`src/rtl/alu_uart_interface.sv`:
```
// alu_uart_interface
// Sequencing front-end between a UART RX/TX pair and a combinational ALU.
// Three consecutive received bytes (operand A, operand B, opcode) are driven
// onto the ALU inputs. The ALU result is latched one cycle later and handed
// to the transmitter with a single-cycle tx_start pulse.
//
// Optional feature: define ALU_IF_TIMEOUT_EN to abandon a partially received
// operation after TIMEOUT_CYCLES idle cycles in WAIT_B/WAIT_OP and raise a
// sticky error flag. Without the macro the block waits indefinitely and
// error is tied low.
module alu_uart_interface #(
  parameter int NBITS          = 8,
  parameter int COD_OP         = 6,
  parameter int TIMEOUT_CYCLES = 1000000
) (
  input  logic              clk,
  input  logic              reset,
  input  logic              rx_done,
  input  logic [NBITS-1:0]  rx_data,
  input  logic              tx_done,
  output logic              tx_start,
  output logic [NBITS-1:0]  tx_data,
  output logic [NBITS-1:0]  operando_A,
  output logic [NBITS-1:0]  operando_B,
  output logic [COD_OP-1:0] cod_operacion,
  input  logic [NBITS-1:0]  ALU_Result,
  output logic              busy,
  output logic              error
);

  typedef enum logic [2:0] {
    WAIT_A,
    WAIT_B,
    WAIT_OP,
    EXEC,
    SEND,
    WAIT_TX
  } state_t;

  state_t state;

`ifdef ALU_IF_TIMEOUT_EN
  // Counter is wide enough to reach TIMEOUT_CYCLES-1; never narrower than 1 bit.
  localparam int CW = (TIMEOUT_CYCLES > 1) ? $clog2(TIMEOUT_CYCLES) : 1;

  logic [CW-1:0] idle_cnt;
  logic          expired;

  assign expired = (idle_cnt == CW'(TIMEOUT_CYCLES - 1));
`else
  // No timeout hardware: the flag is constant and the length is unused.
  logic unused_timeout;

  assign unused_timeout = ^TIMEOUT_CYCLES;
  assign error          = 1'b0;
`endif

  // Sequencer: state, operand/opcode registers, result latch and the
  // registered tx_start/busy/error outputs all update together.
  // NOTE: every register here uses non-blocking assignment so all of them
  // see the pre-edge values of state and of each other.
  always_ff @(posedge clk) begin
    if (reset) begin
      state         <= WAIT_A;
      operando_A    <= '0;
      operando_B    <= '0;
      cod_operacion <= '0;
      tx_data       <= '0;
      tx_start      <= 1'b0;
      busy          <= 1'b0;
`ifdef ALU_IF_TIMEOUT_EN
      error         <= 1'b0;
      idle_cnt      <= '0;
`endif
    end else begin
      // tx_start is a one-cycle pulse; only EXEC raises it.
      tx_start <= 1'b0;

      case (state)
        WAIT_A: begin
          if (rx_done) begin
            operando_A <= rx_data;
            state      <= WAIT_B;
`ifdef ALU_IF_TIMEOUT_EN
            error      <= 1'b0;
            idle_cnt   <= '0;
`endif
          end
        end

        WAIT_B: begin
          if (rx_done) begin
            operando_B <= rx_data;
            state      <= WAIT_OP;
`ifdef ALU_IF_TIMEOUT_EN
            idle_cnt   <= '0;
          end else if (expired) begin
            state      <= WAIT_A;
            error      <= 1'b1;
          end else begin
            idle_cnt   <= idle_cnt + 1'b1;
`endif
          end
        end

        WAIT_OP: begin
          if (rx_done) begin
            // Upper byte bits beyond the opcode width are discarded.
            cod_operacion <= rx_data[COD_OP-1:0];
            state         <= EXEC;
            busy          <= 1'b1;
`ifdef ALU_IF_TIMEOUT_EN
            idle_cnt      <= '0;
          end else if (expired) begin
            state         <= WAIT_A;
            error         <= 1'b1;
          end else begin
            idle_cnt      <= idle_cnt + 1'b1;
`endif
          end
        end

        // One settle cycle for the combinational ALU, then latch its result.
        EXEC: begin
          tx_data  <= ALU_Result;
          tx_start <= 1'b1;
          state    <= SEND;
        end

        SEND: begin
          state <= WAIT_TX;
        end

        WAIT_TX: begin
          if (tx_done) begin
            busy  <= 1'b0;
            state <= WAIT_A;
          end
        end

        default: begin
          state <= WAIT_A;
          busy  <= 1'b0;
        end
      endcase
    end
  end

endmodule
```
`config.mk`:
```
export PLATFORM = ihp-sg13g2
export DESIGN_NAME = alu_uart_interface
export DESIGN_NICKNAME = d
export VERILOG_FILES = /design/src/rtl/alu_uart_interface.sv
export SDC_FILE = /design/constraint.sdc
export NUM_CORES = 1
export LEC_CHECK = 0
export BUFFER_PORTS_ARGS = -buffer_cell sg13g2_buf_2
export CAP_MARGIN = 5
export CORE_UTILIZATION = 30
export CTS_BUF_LIST = sg13g2_buf_16
export CTS_CLUSTER_DIAMETER = 120
export CTS_CLUSTER_SIZE = 4
export DETAILED_ROUTE_END_ITERATION = 8
export GPL_ROUTABILITY_DRIVEN = 0
export PLACE_DENSITY = 0.55
export SYNTH_ARGS = -nofsm -noshare
export SYNTH_HDL_FRONTEND = slang
export SYNTH_SLANG_ARGS = --single-unit
```
`constraint.sdc`:
```
create_clock -name clk -period 1 [get_ports clk]
set_clock_uncertainty 0.15 [all_clocks]
set_input_delay 0.2 -clock clk [delete_from_list [all_inputs] [get_ports clk]]
set_output_delay 0.2 -clock clk [all_outputs]
set_load 0.05 [all_outputs]
```
==> results of run 1 <==
## how the worst min path moves through the flow
stage                                          start                         end  slack, ps  depth (start not counted)
after floorplan                state[2]$_SDFFE_PP0P_       state[1]$_SDFFE_PP0P_        120                          1
after global placement    operando_B[4]$_SDFFE_PP0P_  operando_B[4]$_SDFFE_PP0P_        150                          2
after detailed placement  operando_B[7]$_SDFFE_PP0P_  operando_B[7]$_SDFFE_PP0P_        150                          2
after CTS                                 rx_data[7]  operando_B[7]$_SDFFE_PP0P_         70                          3
after global routing                      rx_data[7]  operando_B[7]$_SDFFE_PP0P_         80                          3
final                                     rx_data[7]  operando_B[7]$_SDFFE_PP0P_         70                          3
## final cells by class
cell class / instances / area, um2 / share of cell area
clock buffers: 9 / 408.2 / 0.09275
flip-flops and latches: 35 / 1720 / 0.3908
multi-input cells: 102 / 1100 / 0.2498
tie cells: 36 / 261.3 / 0.05936
inverters: 1 / 5.443 / 0.001237
repair buffers: 88 / 880.0 / 0.1999
clock inverters: 5 / 27.22 / 0.006183
## stage by stage
stage | TNS [ps] | std cells | util | power, uW | area [um2]
after floorplan | -663.0 | 185 | - | 2231 | 3155
after global placement | -23.49 | 253 | 0.4151 | 2373 | 3841
after detailed placement | -406.9 | 253 | 0.4151 | 2375 | 3841
after CTS | 0 | 267 | 0.4637 | 4228 | 4291
after global routing | -212.7 | 276 | 0.4757 | 4346 | 4402
final | 0 | 276 | 0.4757 | 4210 | 4402
## synth_stat cells, drive strengths merged
cell type | n | share of area
dfrbpq | 35 | 0.59
nor2b | 27 | 0.086
a21oi | 19 | 0.059
mux2 | 16 | 0.10
nand3 | 14 | 0.044
o21ai | 14 | 0.044
buf | 11 | 0.029
nand2b | 4 | 0.014
a22oi | 2 | 0.0075
nor2 | 2 | 0.0050
nor3 | 2 | 0.0087
inv | 1 | 0.0019
nand2 | 1 | 0.0025
nand3b | 1 | 0.0044
tiehi | 1 | 0.0025
tielo | 1 | 0.0025
## where the power goes
group / internal [uW] / switching, uW
sequential: 1970 / 19.9
combinational: 172 / 217
clock: 1320 / 505
total: 3470 / 743
## layer usage
layer | share of wire | routed length [um]
Metal2 | 0.55 | 3263
Metal3 | 0.45 | 2672
Metal4 | 0.0074 | 44
Metal5 | 0 | 0
## kinds of logic after synthesis
logic type | after synthesis | synth area share
AND/OR/NAND/NOR | 51 | 0.1642
multiplexers | 16 | 0.09988
buffers and inverters | 12 | 0.03059
flip-flops | 35 | 0.5899
AO/OA/AOI/OAI | 35 | 0.1105
other | 2 | 0.004994
## flip-flops by register name (all words and copies together) (netlist names)
name           cells
busy               1
cod_operacion      6
operando_A         8
operando_B         8
state              3
tx_data            8
tx_start           1
## worst reg2reg max path: stages (launching register included)
cell and delay [ps]:
dfrbpq_2 180, nand2b_2 140, nor3_2 120, buf_8 110, mux2_1 150
## repair_timing
action,CTS,global route
setup buffers,0,9
gates resized for setup,5,7
endpoints found under the setup margin,14,26
pin swaps,0,9
==> impl_metrics.toml, run 1 <==
[clocking]
clkLatencyLatePin_ps = 160
cts_tree = "built"
path_clk_slew_ps = 20
clkSinkCount = 35
hold_buffers = 0
ctsHtreeMaxLevel = 3
numCtsBuffers = 9
clockRootBuffer = "buf_16"
cts_buffer_depth = 2

[critical_path]
arrival_ps = 870
worst-path-max-fanout = 8
crit_path_start_kind = "register"
end_kind = "register"
crit_family = "simple AND/OR/NAND/NOR gates"
reg2reg_slack_ps = 20
required_ps = 890
r2r_cells = 4
cp.depth = 4
worstReg2RegEnd = "operando_A[2]$_SDFFE_PP0P_"
crit_path_end = "operando_A[2]$_SDFFE_PP0P_"
startpoint = "state[2]$_SDFFE_PP0P_"
slowest_stage = "dfrbpq_2"
criticalPathCategory = "register to register"
cpPeakStageDelay_ps = 180
r2r_start = "state[2]$_SDFFE_PP0P_"
crit_buf_inv = 1
critical_path.cell_chain = "nand2b_2 -> nor3_2 -> buf_8 -> mux2_1"

[global_routing]
antenna_found_initial = 0
overflow = 0
use_metal2 = 0.1237
grt_max_degree = 9
grt_pass1_wl_um = 9432
grt_use_metal3 = 0.07698
grt-busiest-layer = "Metal2"
grt_use_metal4 = 0
grt_util_all_layers = 0.04878
grt_pass1_vias = 1449

[timing]
slew_violations = 0
slew_headroom = 0.9518
final.period_utilization = 0.9769
hold_slack_ps = 73.13
fmax_mhz = 1024
tightest_slew_ps = 121.0
setup_ws_ps = 23.11
hold_viol = 0
final-setup-viol-count = 0
rsz0062_at_grt = "true"
drv_fanout = 0
post-route-min-period_ps = 976.9

[status]
status = "finished, final reports clean"

[detailed_routing]
num_vias = 1328
first_pass_iters = 4
detail_route.wl_per_cell_um = 21.67
routed_wirelength_um = 5980
drc = 0
ant_nets = 0
viasPerCell = 4.812
dr.first_iter.drc_count = 33

[synthesis]
ys_types = 20
syn_area_per_cell_um2 = 19.25
synth_cells = 151
synth_seq_cells = 35
ys_seq_area_frac = 0.5899
synth_area_mm2 = 0.002907
yosysWarnings = 1

[power_and_ir_drop]
peakVddDrop_v = 0.004949
powerDensity_mw_per_mm2 = 956.4
p_leak_uw = 0.3285

[die]
nWellTaps = 0
initial_core_util = 0.3141
die_h_um = 133.4
ios = 53
fp.coreArea_mm2 = 0.009253
rows = 25
die-area_mm2 = 0.01780
fp.dieW_um = 133.4

[placed_design]
dpl.hpwl_um = 4687
preCtsSetupSlack_ps = -32.14
portBuffers = 51

[finish]
layout.nets = 293
n_antenna_cell = 0
final_cell_mix = "55 x buf_2, 35 x tiehi, 32 x dfrbpq_1"
final_common_cell = "buf_2"
area_delta_synth_final_pct = 51.44
drive_gt1_frac = 0.3080
fillers = 576

[flow_run]
max-cap-violations = 0

[min_path]
hold_path_class = "primary input to register"
Power figures use the tool's default switching activity.
==> run 2, diff against run 1 <==
- ABC_CLOCK_PERIOD_IN_PS: unset -> 1000
- BUFFER_PORTS_ARGS: -buffer_cell sg13g2_buf_2 -> unset
- DONT_BUFFER_PORTS: unset -> 1
- PLACE_DENSITY: 0.55 -> 0.49
==> impl_metrics.toml, run 2 (synthesized netlist as in run 1, its figures left out) <==
[status]
status = "finished, violations left"
failed_checks = "negative hold slack"

[global_routing]
use_metal2 = 0.1216
grt_pass1_vias = 1314
grt_use_metal3 = 0.07257
overflow = 0
antenna_found_initial = 0
grt_max_degree = 44
grt_use_metal4 = 0
grt-busiest-layer = "Metal2"
grt_util_all_layers = 0.04706
grt_pass1_wl_um = 8784

[detailed_routing]
detail_route.wl_per_cell_um = 23.92
ant_nets = 0
drc = 0
first_pass_iters = 2
num_vias = 1213
dr.first_iter.drc_count = 44
viasPerCell = 5.075
routed_wirelength_um = 5716

[critical_path]
crit_buf_inv = 1
crit_path_start_kind = "register"
cpPeakStageDelay_ps = 210
end_kind = "register"
arrival_ps = 880
required_ps = 890
worst-path-max-fanout = 6
criticalPathCategory = "register to register"
critical_path.cell_chain = "nand3b_1 -> buf_2 -> mux2_1 -> nor2b_2"
crit_family = "simple AND/OR/NAND/NOR gates"
slowest_stage = "dfrbpq_2"

[timing]
rsz0062_at_grt = "true"
final.period_utilization = 0.9913
post-route-min-period_ps = 991.3
slew_violations = 0
slew_headroom = 0.9099
final-setup-viol-count = 0
hold_slack_ps = -51.21
tns_ps = 0
drv_fanout = 0
tightest_slew_ps = 226.0
fmax_mhz = 1009
hold_viol = 27

[clocking]
clkLatencyLatePin_ps = 160
numCtsBuffers = 9
cts_buffer_depth = 2
clkSinkCount = 35
ctsHtreeMaxLevel = 3
clockRootBuffer = "buf_16"
path_clk_slew_ps = 20
cts_tree = "built"

[placed_design]
dpl.hpwl_um = 4496
placed_cell_area_mm2 = 0.003507
dp.cells = 222
portBuffers = 0

[power_and_ir_drop]
switching_share = 0.1710
power.share.sequential = 0.482
combPwrFrac = 0.075
peakVddDrop_v = 0.009537
p_int_uw = 3429
power_switching_uw = 707.5
power_frac_clock = 0.442
p_leak_uw = 0.3525
powerDensity_mw_per_mm2 = 1030

[finish]
final_cell_mix = "35 x tiehi, 32 x dfrbpq_1, 24 x buf_1"
area_delta_synth_final_pct = 38.20
seqCellArea_mm2 = 0.001720
n_antenna_cell = 0
final_common_cell = "tiehi"
finalNonFillerCells = 239
stdcell_area_mm2 = 0.004017
multi_input_area_mm2 = 0.001100
layout.nets = 254
fillers = 564
largest_registers = "operando_A: 8 flops, operando_B: 8 flops, tx_data: 8 flops"
drive_gt1_frac = 0.1799

[die]
rows = 25
fp.coreArea_mm2 = 0.009253
ios = 53
fp.dieW_um = 133.4
die-area_mm2 = 0.01780
nWellTaps = 0
initial_core_util = 0.3141
die_h_um = 133.4

[min_path]
hold_path_class = "primary input to register"

[flow_run]
max-cap-violations = 0
[run 2: power by group through the flow]
stage,Clock [uW],Combinational [uW],Sequential (uW)
2_1_floorplan,0,147,2080
3_3_place_gp,0,298,2010
3_5_place_dp,0,299,2010
4_1_cts,1860,302,2000
5_1_grt,1930,335,2000
6_report,1830,312,2000
[run 2: final timing paths]
check	cells past startpoint	slack, ps	to	from
worst max register to register	4	9	tx_data[4]$_SDFFE_PP0P_	state[1]$_SDFFE_PP0P_
worst min register to register	2	150	operando_B[2]$_SDFFE_PP0P_	operando_B[2]$_SDFFE_PP0P_
worst min-delay path	1	-50	cod_operacion[0]$_SDFFE_PP0P_	reset
worst max-delay path	4	9	tx_data[4]$_SDFFE_PP0P_	state[1]$_SDFFE_PP0P_
[run 2: final cells by class]
cell class	count	area share
Sequential cell	35	0.4282
Inverter	1	0.001355
Clock buffer	9	0.1016
Clock inverter	7	0.009485
Tie cell	36	0.06504
Multi-Input combinational cell	102	0.2737
Timing Repair Buffer	49	0.1206
[run 2: timing repair]
action,in CTS,in global routing
cloned,0,0
endpoints found under the setup margin,12,26
resized for setup,6,7
pin swaps,1,5
endpoints found under the hold margin,27,25
setup buffers,0,1
[run 2: metal layers]
| layer | share of wire | wire length [um] |
|---|---|---|
| Metal5 | 0 | 0 |
| Metal4 | 0.0026 | 15 |
| Metal3 | 0.44 | 2504 |
| Metal2 | 0.56 | 3196 |
[run 2: worst register-to-register path, delay by kind of cell (launching register included)]
family        cells  stage delay (ps)
simple gates      2              230
buf+inv           1              130
flops             1              210
mux               1              150
[run 2: per-stage QoR]
stage / worst slack (ps) / hold WS (ps) / total power (uW) / utilization
floorplan: -82.87 / 123.3 / 2231 / -
detailed placement: -39.08 / 128.5 / 2307 / 0.3790
finish: 8.731 / -51.21 / 4137 / 0.4341
CTS: 9.202 / -45.19 / 4161 / 0.4288
global route: -49.52 / -40.43 / 4268 / 0.4341
global placement: -7.297 / 122.3 / 2304 / 0.3790
==> run 3, diff against run 2 <==
- RECOVER_POWER: unset -> 100
==> impl_metrics.toml, run 3 (synthesized netlist as in run 1, its figures left out) <==
[status]
status = "finished, violations left"
failed_checks = "negative hold slack"

[finish]
n_antenna_cell = 0
fillers = 574
area_delta_synth_final_pct = 37.27
layout.nets = 254
final_cell_mix = "39 x buf_1, 35 x tiehi, 32 x dfrbpq_1"
largest_registers = "operando_A: 8 flops, operando_B: 8 flops, tx_data: 8 flops"
final_common_cell = "buf_1"
stdcell_area_mm2 = 0.003990
drive_gt1_frac = 0.1172
finish.utilization = 0.4312

[die]
nWellTaps = 0
die_h_um = 133.4
fp.dieW_um = 133.4
die-area_mm2 = 0.01780
rows = 25
fp.coreArea_mm2 = 0.009253
ios = 53
initial_core_util = 0.3141

[global_routing]
overflow = 0
grt_use_metal4 = 0
grt_pass1_vias = 1314
grt_pass1_wl_um = 8784
antenna_found_initial = 0
grt-busiest-layer = "Metal2"
grt_use_metal3 = 0.07257
grt_util_all_layers = 0.04706
use_metal2 = 0.1216
grt_max_degree = 44

[timing]
drv_fanout = 0
hold_slack_ps = -51.27
slew_headroom = 0.9041
tns_ps = 0
hold_viol = 27
final-setup-viol-count = 0
post-route-min-period_ps = 993.6
setup_ws_ps = 6.369
fmax_mhz = 1006
tightest_slew_ps = 240.4
final.period_utilization = 0.9936
rsz0062_at_grt = "true"
slew_violations = 0

[critical_path]
criticalPathCategory = "register to register"
end_kind = "register"
crit_path_start_kind = "register"
required_ps = 890
reg2reg_slack_ps = 6
worst-path-max-fanout = 6
arrival_ps = 880

[detailed_routing]
routed_wirelength_um = 5676
viasPerCell = 5.067
detail_route.wl_per_cell_um = 23.75
dr.first_iter.drc_count = 52
drc = 0
ant_nets = 0
first_pass_iters = 2
num_vias = 1211

[placed_design]
portBuffers = 0
placed_cell_area_mm2 = 0.003507
dpl.hpwl_um = 4496
preCtsSetupSlack_ps = -39.08

[clocking]
clockRootBuffer = "buf_16"
path_clk_slew_ps = 20
cts_buffer_depth = 2
clkLatencyLatePin_ps = 160
cts_tree = "built"
numCtsBuffers = 9
ctsHtreeMaxLevel = 3
clkSinkCount = 35

[power_and_ir_drop]
p_leak_uw = 0.3519
powerDensity_mw_per_mm2 = 1036
finalPower_uw = 4132
peakVddDrop_v = 0.009537

[flow_run]
max-cap-violations = 0

[min_path]
hold_path_class = "primary input to register"
run 3: metrics by stage:
| stage | hold WS [ps] | instances |
|---|---|---|
| detailed placement | 128.5 | 222 |
| floorplan | 123.3 | 185 |
| global placement | 122.3 | 222 |
| finish | -51.27 | 239 |
| CTS | -45.19 | 238 |
| global route | -40.43 | 239 |
run 3: worst max-delay path, cell delays in order (launching register included):
cell      delay (ps)
dfrbpq_2         210
nand3b_1         120
buf_2            130
mux2_1           150
nor2b_2          110
run 3: layout make-up:
cell class / instances / area (um2) / area share
multi-input combinational: 102 / 1100 / 0.2756
sequential: 35 / 1720 / 0.4311
clock inverter: 7 / 38.10 / 0.009550
clock buffer: 9 / 408.2 / 0.1023
tie: 36 / 261.3 / 0.06548
timing repair buffer: 49 / 457.2 / 0.1146
inverter: 1 / 5.443 / 0.001364
run 3: final timing paths:
check             cells past startpoint                  startpoint                       endpoint
setup / recovery                      4       state[1]$_SDFFE_PP0P_        tx_data[4]$_SDFFE_PP0P_
hold / removal                        1                       reset  cod_operacion[0]$_SDFFE_PP0P_
setup reg to reg                      4       state[1]$_SDFFE_PP0P_        tx_data[4]$_SDFFE_PP0P_
hold reg to reg                       2  operando_B[2]$_SDFFE_PP0P_     operando_B[2]$_SDFFE_PP0P_
run 3: metal layers:
| metal | vias to the layer above | routed length [um] |
|---|---|---|
| Metal5 | - | 0 |
| Metal1 | 684 | - |
| Metal3 | 8 | 2485 |
| Metal4 | 0 | 18 |
| Metal2 | 519 | 3172 |
run 3: report_power, final:
part | internal (uW) | total (uW) | switching [uW]
logic | 123 | 307 | 184
registers | 1970 | 1990 | 20.1
clock network | 1330 | 1830 | 503
run 3: timing repair:
action,in CTS,in global routing
pin swaps,1,5
hold endpoints to repair,27,25
setup buffers,0,1
resized for setup,6,7
setup endpoints to repair,12,26
cloned,0,0
